$ cat src/rtl/i2s_rx_sequencer_pkg.sv
`default_nettype none
// +--------------------------------------------------------------------------+
// | i2s_rx_sequencer_pkg                                                     |
// | Shared types and constants for the I2S receive sequencer.               |
// | Revision: 1.0                                                            |
// +--------------------------------------------------------------------------+
package i2s_rx_sequencer_pkg;

  typedef enum logic [1:0] {
    IDLE  = 2'd0,
    RUN   = 2'd1,
    DRAIN = 2'd2
  } state_t;

  typedef enum logic {
    CH_LEFT  = 1'b0,
    CH_RIGHT = 1'b1
  } chan_t;

  localparam int c_req_mixer = 0;
  localparam int c_req_debug = 1;

  // Ring slot that lies `back` frames behind the newest one; wr_ptr points at the next free slot.
  function automatic int unsigned ring_back(input int unsigned ptr,
                                            input int unsigned back,
                                            input int unsigned depth);
    return (ptr + 2 * depth - 1 - (back % depth)) % depth;
  endfunction

endpackage
`default_nettype wire

$ cat src/rtl/i2s_rx_sequencer_if.sv
`default_nettype none
// +--------------------------------------------------------------------------+
// | i2s_rx_sequencer_if                                                      |
// | Sample ring buffer write port and shared read-port arbitration bundle.  |
// | Revision: 1.0                                                            |
// +--------------------------------------------------------------------------+
interface i2s_rx_sequencer_if #(
  parameter int SAMPLE_BITS = 8,
  parameter int ADDR_W      = 4
);
  logic                     wr_en;
  logic                     wr_chan;
  logic [ADDR_W-1:0]        wr_addr;
  logic [SAMPLE_BITS-1:0]   wr_data;
  logic [ADDR_W:0]          fill_level;
  logic [1:0]               rd_req;
  logic [2*ADDR_W-1:0]      rd_age;
  logic [1:0]               rd_gnt;
  logic                     rd_err;
  logic [ADDR_W-1:0]        buf_rd_addr;

  modport master (
    output wr_en, wr_chan, wr_addr, wr_data, fill_level,
    output rd_gnt, rd_err, buf_rd_addr,
    input  rd_req, rd_age
  );

  modport slave (
    input  wr_en, wr_chan, wr_addr, wr_data, fill_level,
    input  rd_gnt, rd_err, buf_rd_addr,
    output rd_req, rd_age
  );
endinterface
`default_nettype wire

$ cat src/rtl/i2s_rx_sequencer_rr_arbiter2.sv
`default_nettype none
// +--------------------------------------------------------------------------+
// | rr_arbiter2                                                              |
// | Two-way round-robin arbiter with a registered one-hot grant.            |
// | Revision: 1.0                                                            |
// +--------------------------------------------------------------------------+
module rr_arbiter2
  import i2s_rx_sequencer_pkg::*;
(
  input  logic       clk,
  input  logic       rst_n,
  input  logic [1:0] req,
  output logic [1:0] gnt,
  output logic       sel,
  output logic       valid
);

  logic r_prio;

  always_comb begin
    valid = |req;
    sel   = 1'(c_req_mixer);
    if (req == 2'b11) begin
      sel = r_prio;
    end else if (req[c_req_debug]) begin
      sel = 1'(c_req_debug);
    end
  end

  always_ff @(posedge clk or negedge rst_n) begin
    if (!rst_n) begin
      r_prio <= 1'(c_req_mixer);
      gnt    <= 2'b00;
    end else begin
      gnt <= valid ? (2'b01 << sel) : 2'b00;
      if (valid) begin
        r_prio <= ~sel;
      end
    end
  end

endmodule
`default_nettype wire

$ cat src/rtl/i2s_rx_sequencer.sv
`default_nettype none
// +--------------------------------------------------------------------------+
// | i2s_rx_sequencer                                                         |
// | Master-mode I2S receiver feeding per-channel sample rings.              |
// | Revision: 1.0                                                            |
// +--------------------------------------------------------------------------+
module i2s_rx_sequencer
  import i2s_rx_sequencer_pkg::*;
#(
  parameter int SAMPLE_BITS = 8,
  parameter int BCLK_DIV    = 4,
  parameter int DEPTH       = 10,
  parameter int ADDR_W      = 4
) (
  input  logic                 clk,
  input  logic                 rst_n,
  input  logic                 enable,
  input  logic                 sd_in,
  output logic                 sck_out,
  output logic                 ws_out,
  output logic                 busy,
  i2s_rx_sequencer_if.master   buf_if
);

  localparam int c_div_w = (BCLK_DIV > 2) ? $clog2(BCLK_DIV) : 1;
  localparam int c_bit_w = (SAMPLE_BITS > 2) ? $clog2(SAMPLE_BITS) : 1;

  localparam logic [c_div_w-1:0] c_div_last = c_div_w'(BCLK_DIV - 1);
  localparam logic [c_div_w-1:0] c_div_half = c_div_w'(BCLK_DIV / 2);
  localparam logic [c_bit_w-1:0] c_bit_last = c_bit_w'(SAMPLE_BITS - 1);
  localparam logic [ADDR_W-1:0]  c_ptr_last = ADDR_W'(DEPTH - 1);
  localparam logic [ADDR_W:0]    c_fill_max = (ADDR_W + 1)'(DEPTH);

  state_t                 r_state;
  state_t                 w_state_nxt;
  logic [c_div_w-1:0]     r_div_cnt;
  logic [c_bit_w-1:0]     r_bit_cnt;
  logic                   r_ws;
  logic                   r_primed;
  logic [SAMPLE_BITS-2:0] r_shift;
  logic                   r_wr_en;
  chan_t                  r_wr_chan;
  logic [ADDR_W-1:0]      r_wr_addr;
  logic [SAMPLE_BITS-1:0] r_wr_data;
  logic [ADDR_W-1:0]      r_wr_ptr;
  logic [ADDR_W:0]        r_fill;
  logic [ADDR_W-1:0]      r_rd_addr;
  logic                   r_rd_err;

  logic                   w_running;
  logic                   w_slot_end;
  logic                   w_sample;
  logic                   w_complete;
  logic                   w_right_done;
  logic [SAMPLE_BITS-1:0] w_word;
  logic                   w_arb_sel;
  logic                   w_arb_valid;
  logic [ADDR_W-1:0]      w_age;
  logic [ADDR_W-1:0]      w_rd_addr;
  logic                   w_age_err;

  assign w_running  = (r_state != IDLE);
  assign w_slot_end = w_running && (r_div_cnt == c_div_last);
  assign w_sample   = w_running && (r_div_cnt == c_div_half);
  // Slot 0 carries the LSB of the word from the previous WS half; the very first one after IDLE has no word.
  assign w_complete   = w_sample && (r_bit_cnt == '0) && r_primed;
  assign w_right_done = w_complete && !r_ws;
  assign w_word       = {r_shift, sd_in};

  always_comb begin
    w_state_nxt = r_state;
    unique case (r_state)
      IDLE:    if (enable) w_state_nxt = RUN;
      RUN:     if (!enable) w_state_nxt = w_right_done ? IDLE : DRAIN;
      DRAIN:   if (w_right_done) w_state_nxt = IDLE;
      default: w_state_nxt = IDLE;
    endcase
  end

  always_ff @(posedge clk or negedge rst_n) begin
    if (!rst_n) begin
      r_state   <= IDLE;
      r_div_cnt <= '0;
      r_bit_cnt <= '0;
      r_ws      <= 1'b0;
      r_primed  <= 1'b0;
      r_shift   <= '0;
    end else begin
      r_state <= w_state_nxt;
      if (w_state_nxt == IDLE) begin
        r_div_cnt <= '0;
        r_bit_cnt <= '0;
        r_ws      <= 1'b0;
        r_primed  <= 1'b0;
      end else if (w_running) begin
        r_div_cnt <= w_slot_end ? '0 : r_div_cnt + 1'b1;
        if (w_slot_end) begin
          if (r_bit_cnt == c_bit_last) begin
            r_bit_cnt <= '0;
            r_ws      <= ~r_ws;
          end else begin
            r_bit_cnt <= r_bit_cnt + 1'b1;
          end
        end
        if (w_sample) begin
          r_shift  <= w_word[SAMPLE_BITS-2:0];
          r_primed <= 1'b1;
        end
      end
    end
  end

  // Both words of a frame land at the same slot; the pointer advances once the right word is out.
  always_ff @(posedge clk or negedge rst_n) begin
    if (!rst_n) begin
      r_wr_en   <= 1'b0;
      r_wr_chan <= CH_LEFT;
      r_wr_addr <= '0;
      r_wr_data <= '0;
      r_wr_ptr  <= '0;
      r_fill    <= '0;
    end else begin
      r_wr_en <= w_complete;
      if (w_complete) begin
        r_wr_chan <= r_ws ? CH_LEFT : CH_RIGHT;
        r_wr_data <= w_word;
        r_wr_addr <= r_wr_ptr;
      end
      if (r_wr_en && (r_wr_chan == CH_RIGHT)) begin
        r_wr_ptr <= (r_wr_ptr == c_ptr_last) ? '0 : r_wr_ptr + 1'b1;
        r_fill   <= (r_fill == c_fill_max) ? r_fill : r_fill + 1'b1;
      end
    end
  end

  rr_arbiter2 u_arb (
    .clk   (clk),
    .rst_n (rst_n),
    .req   (buf_if.rd_req),
    .gnt   (buf_if.rd_gnt),
    .sel   (w_arb_sel),
    .valid (w_arb_valid)
  );

  assign w_age     = w_arb_sel ? buf_if.rd_age[2*ADDR_W-1:ADDR_W] : buf_if.rd_age[ADDR_W-1:0];
  assign w_rd_addr = ADDR_W'(ring_back(32'(r_wr_ptr), 32'(w_age), DEPTH));
  assign w_age_err = ({1'b0, w_age} >= r_fill);

  always_ff @(posedge clk or negedge rst_n) begin
    if (!rst_n) begin
      r_rd_addr <= '0;
      r_rd_err  <= 1'b0;
    end else if (w_arb_valid) begin
      r_rd_addr <= w_rd_addr;
      r_rd_err  <= w_age_err;
    end else begin
      r_rd_err  <= 1'b0;
    end
  end

  assign sck_out = w_running && (r_div_cnt >= c_div_half);
  assign ws_out  = r_ws;
  assign busy    = w_running;

  assign buf_if.wr_en       = r_wr_en;
  assign buf_if.wr_chan     = r_wr_chan;
  assign buf_if.wr_addr     = r_wr_addr;
  assign buf_if.wr_data     = r_wr_data;
  assign buf_if.fill_level  = r_fill;
  assign buf_if.rd_err      = r_rd_err;
  assign buf_if.buf_rd_addr = r_rd_addr;

endmodule
`default_nettype wire
$ cat src/flat_wrapper.sv
// flat-port wrapper written by rule: the top's interface ports become plain ports
module i2s_rx_sequencer_flat import i2s_rx_sequencer_pkg::*;
#(
  parameter int SAMPLE_BITS = 8,
  parameter int BCLK_DIV    = 4,
  parameter int DEPTH       = 10,
  parameter int ADDR_W      = 4
)
  (clk, rst_n, enable, sd_in, sck_out, ws_out, busy, buf_if_wr_en, buf_if_wr_chan, buf_if_wr_addr, buf_if_wr_data, buf_if_fill_level, buf_if_rd_gnt, buf_if_rd_err, buf_if_buf_rd_addr, buf_if_rd_req, buf_if_rd_age);
  i2s_rx_sequencer_if #(.SAMPLE_BITS(SAMPLE_BITS), .ADDR_W(ADDR_W)) buf_if_i ();
  input  logic clk;
  input  logic rst_n;
  input  logic enable;
  input  logic sd_in;
  output logic sck_out;
  output logic ws_out;
  output logic busy;
  output wire logic [$bits(buf_if_i.wr_en)-1:0] buf_if_wr_en;
  output wire logic [$bits(buf_if_i.wr_chan)-1:0] buf_if_wr_chan;
  output wire logic [$bits(buf_if_i.wr_addr)-1:0] buf_if_wr_addr;
  output wire logic [$bits(buf_if_i.wr_data)-1:0] buf_if_wr_data;
  output wire logic [$bits(buf_if_i.fill_level)-1:0] buf_if_fill_level;
  output wire logic [$bits(buf_if_i.rd_gnt)-1:0] buf_if_rd_gnt;
  output wire logic [$bits(buf_if_i.rd_err)-1:0] buf_if_rd_err;
  output wire logic [$bits(buf_if_i.buf_rd_addr)-1:0] buf_if_buf_rd_addr;
  input wire logic [$bits(buf_if_i.rd_req)-1:0] buf_if_rd_req;
  input wire logic [$bits(buf_if_i.rd_age)-1:0] buf_if_rd_age;
  assign buf_if_wr_en = buf_if_i.wr_en;
  assign buf_if_wr_chan = buf_if_i.wr_chan;
  assign buf_if_wr_addr = buf_if_i.wr_addr;
  assign buf_if_wr_data = buf_if_i.wr_data;
  assign buf_if_fill_level = buf_if_i.fill_level;
  assign buf_if_rd_gnt = buf_if_i.rd_gnt;
  assign buf_if_rd_err = buf_if_i.rd_err;
  assign buf_if_buf_rd_addr = buf_if_i.buf_rd_addr;
  assign buf_if_i.rd_req = buf_if_rd_req;
  assign buf_if_i.rd_age = buf_if_rd_age;
  i2s_rx_sequencer #(.SAMPLE_BITS(SAMPLE_BITS), .BCLK_DIV(BCLK_DIV), .DEPTH(DEPTH), .ADDR_W(ADDR_W)) u_core (.clk(clk), .rst_n(rst_n), .enable(enable), .sd_in(sd_in), .sck_out(sck_out), .ws_out(ws_out), .busy(busy), .buf_if(buf_if_i));
endmodule
$ cat config.mk
export PLATFORM = ihp-sg13g2
export DESIGN_NAME = i2s_rx_sequencer_flat
export DESIGN_NICKNAME = d
export VERILOG_FILES = /design/src/rtl/i2s_rx_sequencer_pkg.sv /design/src/rtl/i2s_rx_sequencer_if.sv /design/src/rtl/i2s_rx_sequencer_rr_arbiter2.sv /design/src/rtl/i2s_rx_sequencer.sv /design/src/flat_wrapper.sv
export SDC_FILE = /design/constraint.sdc
export NUM_CORES = 1
export LEC_CHECK = 0
export BUFFER_PORTS_ARGS = -buffer_cell sg13g2_buf_4
export CAP_MARGIN = 5
export CORE_AREA = 22 22 149 152
export DETAILED_ROUTE_END_ITERATION = 10
export DIE_AREA = 0 0 171 174
export PLACE_DENSITY_LB_ADDON = 0.15
export SLEW_MARGIN = 15
export SYNTH_ARGS = -nofsm -noshare
export SYNTH_HDL_FRONTEND = slang
export SYNTH_SLANG_ARGS = --single-unit
$ cat constraint.sdc
create_clock -name clk -period 1.76 [get_ports clk]
set_input_delay 0.352 -clock clk [delete_from_list [all_inputs] [get_ports clk]]
set_output_delay 0.352 -clock clk [all_outputs]
set_load 0.05 [all_outputs]
### Word level (Yosys, flattened, before mapping)

Cells that the tools add are included.

* add/subtract/negate cells: 7
* divide/modulo/power cells: 2
* $lt $le $gt $ge: 2
* eq/ne operators: 8
* shifts and indexed selects: 1
* multiplexer cells: 26
* bitwise gates (word level): 4
* reduce and logical (&&, ||, !) cells: 22

Operator list (count)
* $mod 32x4->32 const B: 1
* $mod 4x4->32 const B: 1
* $sub 32x1->32 const B: 1
* $sub 32x32->32: 1
* $mux 2: 8
* $mux 3: 4
* $mux 1: 11
* $reduce_bool 2->1: 5
* $eq 2x2->1 const B: 4
* $mux 4: 2
* $logic_and 1x1->1: 7
* $add 4x5->6 const B: 1
* $pmux 2 s3: 1
* $reduce_and 2->1: 3
* $reduce_and 3->1: 2
* $add 5x1->5 const B: 1
* $eq 5x4->1 const B: 1
* $ge 4x5->1: 1
* $add 4x1->4 const B: 1
* $eq 4x4->1 const B: 1
* $logic_not 2->1: 2
* $not 1->1: 4
* $add 3x1->3 const B: 1
* $eq 3x3->1 const B: 1
* 7 further kinds: 7

* flip-flop bits (word level): 47
* input port bits: 14
* output and inout bits: 29

### Logic depth before layout (Yosys ltp)

* depth in word-level cells: 11
* depth in mapped cells: 12
* gate-level depth less buffers: 11

### Hierarchy

From an unflattened synthesis, not the netlist that was laid out.

* cells, all modules: 251
* area total of the unflattened synthesis: 4555.8 µm²

By module, submodules not included
* i2s_rx_sequencer: times used 1, cells an instance 241, area each 4352.6 µm², sequential area each 2155.5 µm²
* rr_arbiter2: times used 1, cells an instance 10, area each 203.2 µm², sequential area each 147.0 µm²

### Worst setup path after synthesis

Ideal clock, no wire load.

* path kind: flip-flop to flip-flop
* from: register u_core.r_state[1]
* to: register u_core.r_shift[1]
* arrival time: 1.636 ns
* data required time: 1.642 ns
* setup slack: 0.006 ns
* stages on the path, launching flop included: 10
* path buffers: 0
* cell sequence: dfrbpq_1 -> or2_1 -> and2_1 -> nand2b_1 -> nor2b_2 -> nor2b_1 -> inv_1 -> a21oi_2 -> nor2_2 -> mux2_1

* cells in the longest elaborated chain, start to end: 11

Ends and longest elaborated chain
* from (decl): RTL line i2s_rx_sequencer.sv:34 `state_t r_state;`
* from (signal assigned): RTL line i2s_rx_sequencer.sv:89 `r_state <= w_state_nxt;`
* $reduce_bool 2->1 (*): RTL line i2s_rx_sequencer.sv:62 `assign w_running = (r_state != IDLE);`
* net busy: RTL line flat_wrapper.sv:17 `output logic busy;`
* $logic_and 1x1->1: RTL line i2s_rx_sequencer.sv:64 `assign w_sample = w_running && (r_div_cnt == c_div_half);`
* $logic_and 1x1->1 (2 in a row): RTL line i2s_rx_sequencer.sv:66 `assign w_complete = w_sample && (r_bit_cnt == '0) && r_primed;`
* $logic_and 1x1->1: RTL line i2s_rx_sequencer.sv:67 `assign w_right_done = w_complete && !r_ws;`
* $mux 2 (2 in a row): RTL line i2s_rx_sequencer.sv:74 `RUN: if (!enable) w_state_nxt = w_right_done ? IDLE : DRAIN;`
* $pmux 2 s3: RTL line i2s_rx_sequencer.sv:72 `unique case (r_state)`
* $logic_not 2->1: RTL line i2s_rx_sequencer.sv:90 `if (w_state_nxt == IDLE) begin`
* $not 1->1 (no line)
* $reduce_and 3->1 (no line) (*)
* to (signal assigned): RTL line i2s_rx_sequencer.sv:106 `r_shift <= w_word[SAMPLE_BITS-2:0];`
* to (decl): RTL line i2s_rx_sequencer.sv:40 `logic [SAMPLE_BITS-2:0] r_shift;`

Mark *: on every way through the listed nets, which the timed path passes. The rest lies on a longest branch.
A chain may end at the register's enable or synchronous reset.

### Final worst setup path

* from: register u_core.u_arb.r_prio
* to: register u_core.r_rd_addr[3] (netlist: u_core.buf_if.buf_rd_addr[3])

* cells in the longest elaborated chain, start to end: 5

Ends and longest elaborated chain
* from (decl): RTL line i2s_rx_sequencer_rr_arbiter2.sv:18 `logic r_prio;`
* from (signal assigned): RTL line i2s_rx_sequencer_rr_arbiter2.sv:32 `r_prio <= 1'(c_req_mixer);`
* from (signal assigned): RTL line i2s_rx_sequencer_rr_arbiter2.sv:37 `r_prio <= ~sel;`
* $mux 1: RTL line i2s_rx_sequencer_rr_arbiter2.sv:23 `if (req == 2'b11) begin`
* $mux 4: RTL line i2s_rx_sequencer.sv:145 `assign w_age = w_arb_sel ? buf_if.rd_age[2*ADDR_W-1:ADDR_W] : buf_if.rd_age[ADDR_W-1:0];`
* $mod 4x4->32: RTL line i2s_rx_sequencer_pkg.sv:27 `return (ptr + 2 * depth - 1 - (back % depth)) % depth;`
* $sub 32x32->32: RTL line i2s_rx_sequencer_pkg.sv:27
* $mod 32x4->32: RTL line i2s_rx_sequencer_pkg.sv:27
* to (signal assigned): RTL line i2s_rx_sequencer.sv:154 `r_rd_addr <= w_rd_addr;`
* to (decl): RTL line i2s_rx_sequencer.sv:47 `logic [ADDR_W-1:0] r_rd_addr;`

No other way between the ends.

==> results by group <==
Status
  • Outcome: finished clean

GRT
  • All-Layer GR Usage: 4.210%
  • Largest net degree at the start of global routing: 9
  • Metal4 global-route usage: 0%
  • Metal2 Use GR: under 10%
  • First-pass GRT wire length: between 10,000 and 15,000 um
  • GRT busiest layer: Metal2
  • Vias in the first global route: 2,323
  • Metal3 Resource Use GR: under 10%
  • Initial antenna violation count: 0
  • Gr ovfl total: 0

Drt
  • Iteration-0 DRC Markers: 58
  • Vias: approximately 2.2k
  • Drt wl/cell: ~25 um
  • Metal3 routed WL: around 4400 um
  • Post-route ant nets: 0
  • Post-Route WL: 9224 um
  • Vias per cell: ~6
  • Metal2 wire length: between 4000 and 5000 um
  • Drt drc: 0
  • Metal4 routed WL: 164 um
  • Drt first pass iters: 5

Timing
  • Final setup TNS: 0 ns
  • Worst slew pin tran: 0.4899 ns
  • RSZ-0062 raised after global routing: yes
  • Final Cycle Share: a little over nine tenths
  • Fmax: around 600 MHz
  • Relative slew margins: between 80 and 90%
  • Slew Limit Fails: 0
  • Hold slack: 0.3027 ns
  • Worst Clk Skew: 0.006826 ns
  • Final setup viols: 0
  • Final hold violations: 0
  • Final worst path period need: around 1.7 ns
  • Max-fanout violation count: 0

Synth
  • Yosys reg bits: 47
  • Count of cell types in the netlist: 32
  • Combinational family with the most area after synthesis: simple AND/OR/NAND/NOR gates
  • Compound-Gate Fraction of Synth Area: ~12%
  • XOR/XNOR share of the synthesized area: under 10%
  • Post-synthesis sequential area ratio: between 40% and 50%
  • Cell Area, Synth: about 4800 sq um
  • Simple-gate share of the synthesized area: 18.68%
  • Post-synthesis mux area share: 10.29%
  • Syn_nets: ~290
  • Syn Area/Cell: 17.12 sq um
  • Syn Inst Count: ~280
  • Ys Warns: 1

Flow run
  • Max-Cap Viols: 0

Critical path
  • Crit path depth: 12
  • Crit. End Element: flip-flop
  • Critical-path cell list: nand2b_2 -> nand2_2 -> inv_4 -> mux2_1 -> a221oi_1 -> nand3_1 -> buf_4 -> xnor2_1 -> a22oi_1 -> or2_1 -> a21oi_2 -> mux2_1
  • Maximum fanout along the worst path: 8
  • Top Family by Delay on Critical Path: simple AND/OR/NAND/NOR gates
  • Cell mode on critical path: mux2_1
  • Critical path arrival: 1.78 ns
  • Critical Path RT: 1.88 ns
  • Crit path largest cell delay: around 0.2 ns
  • Slowest CP cell: dfrbpq_2
  • Startpoint Class: flip-flop
  • Critical path class: flip-flop to flip-flop
  • Buf/Inv on CP: 2
  • Worst r2r path cells: 12

Floorplanning
  • Die Y-Extent: between 150 and 200 um
  • Num rows: 34
  • Die Wd: about 170 um
  • Core area: roughly 16,000 sq um
  • Starting density of the core: 29.22%
  • DIE AREA: 29,750 sq um
  • IO Pins: 43
  • Tap cell count: 0

Power and ir drop
  • Power Dens Cells: roughly 570 nW/um^2
  • Sw Pwr: 0.8906 mW
  • Peak supply drop: 6.049 mV
  • Clock power frac: 12.6%
  • LEAKAGE: ~700 nW
  • Internal Power: around 2.4 mW
  • Switching share of total power: a little over a quarter
  • Comb pwr share: 29.7%
  • Flop pwr share: roughly 58%

Finish
  • Most common cell after layout, fill and taps aside: buf_4
  • Footprint of the multi-input gates: approximately 2300 sq um
  • Nets: about 400
  • Fillcell total: roughly 1.1k
  • Most frequent cells in the layout: buf_4, dfrbpq_1, buf_1
  • Core Util, Final: approximately 36%
  • Register Area: approximately 2300 sq um
  • Share of post-route cells with drive strength above 1: around a fifth
  • Antenna Cells: 0
  • Synthesis-to-layout area growth: 23.33%

Place
  • Port buffer count: 42
  • Final RePlAce weighted congestion: about 0.50
  • DPL Wire Length: 7230 um

Clock network
  • H-Tree Depth: 3
  • Root buffer cell: buf_4
  • CTS tree: built
  • Clock latency on the worst-skew pair: between 0.2 and 0.25 ns
  • Clock slew at reported path FFs: 0.05 ns
  • CTS Sinks: 47
  • CTS Buffer Depth: 2
  • CTS buffer count: 9

Worst hold path
  • Hold Path Class: flip-flop to flip-flop
  • WHS Path Cells: 2
cell type report:
| class | instances | share of cell area [%] |
|---|---|---|
| repair buffers | 93 | 17.40 |
| clock inverters | 1 | 0.09274 |
| multi-input cells | 207 | 39.32 |
| clock buffers | 9 | 2.226 |
| inverters | 17 | 1.700 |
| flip-flops and latches | 47 | 39.26 |
final timing paths:
path	from	to	slack, ns
max in group asynchronous	rst_n	u_core.u_arb.gnt[1]	0.98
worst max register to register	u_core.u_arb.r_prio	u_core.buf_if.buf_rd_addr[3]	0.1
worst max-delay path	u_core.u_arb.r_prio	u_core.buf_if.buf_rd_addr[3]	0.1
min in group asynchronous	rst_n	u_core.buf_if.wr_data[3]	0.33
worst min register to register	u_core.r_primed	u_core.r_primed	0.30
worst min-delay path	u_core.r_primed	u_core.r_primed	0.30
metal layers:
metal,vias to the layer above,share of wire (%)
Metal5,-,0
Metal4,0,1.8
Metal3,34,48
Metal2,967,50
Metal1,1189,-
worst min-delay path, cell delays in order (launching register included):
cell and delay (ns):
dfrbpq_1 0.17, inv_1 0.04, a21oi_1 0.05
metrics by stage:
stage                     std cells  setup WS (ns)  cell area [sq um]  total power, mW
final                           374        0.09881               5870            3.325
after global routing            374       -0.02416               5870            3.486
after CTS                       369        0.06982               5779            3.339
after detailed placement        359        -0.1004               5643            2.915
after global placement          359       -0.09587               5643            2.915
after floorplan                 278       0.006333               4759            2.560
logic make-up (layout without fill, tap and decap cells):
logic type,after synthesis,count (layout)
AOI/OAI and AO/OA,57,57
xor gates and xnor gates,21,21
buffers and inverters,24,120
DFF,47,47
muxes,27,27
and+or+nand+nor,102,102
timing repair:
action / in CTS / in global routing
gates resized for setup: 0 / 9
setup buffers: 0 / 6
hold buffers: 0 / 0
endpoints found under the hold margin: 0 / 0
endpoints found under the setup margin: 0 / 3
power by group through the flow:
stage | combinational [mW] | sequential, mW | clock (mW)
after global placement | 0.979 | 1.94 | 0
after global routing | 1.08 | 1.94 | 0.468
final | 0.989 | 1.92 | 0.420
after CTS | 0.979 | 1.92 | 0.441
after floorplan | 0.469 | 2.09 | 0
after detailed placement | 0.975 | 1.94 | 0
registers in the layout, indices dropped and copies added, names as in the netlist, 2 cells and up:
register and count:
u_core.buf_if.buf_rd_addr 4, u_core.buf_if.fill_level 5, u_core.buf_if.wr_addr 4, u_core.buf_if.wr_data 8, u_core.r_bit_cnt 3, u_core.r_div_cnt 2
u_core.r_shift 7, u_core.r_state 2, u_core.r_wr_ptr 4, u_core.u_arb.gnt 2
cells in the mapped netlist (all sizes together):
cell type  instances  area share (%)
a221oi             4             1.2
buf                7             1.7
xor2               5             1.5
nand2b            10             2.0
inv               17             2.1
nor2b              9             1.8
or2                4            0.76
o21ai             16             3.1
and4               1            0.34
nand2             17             2.7
nand4              2            0.46
nor4               6             1.4
and2              11             2.1
mux2              27              10
dfrbpq            47              48
nor3               8             1.5
xnor2             16             4.9
a22oi              7             1.6
nor2              25             3.9
nand3              9             1.7
a21oi             22             4.4
a21o               8             2.1
Note: power is estimated with default switching activity, not from simulation.
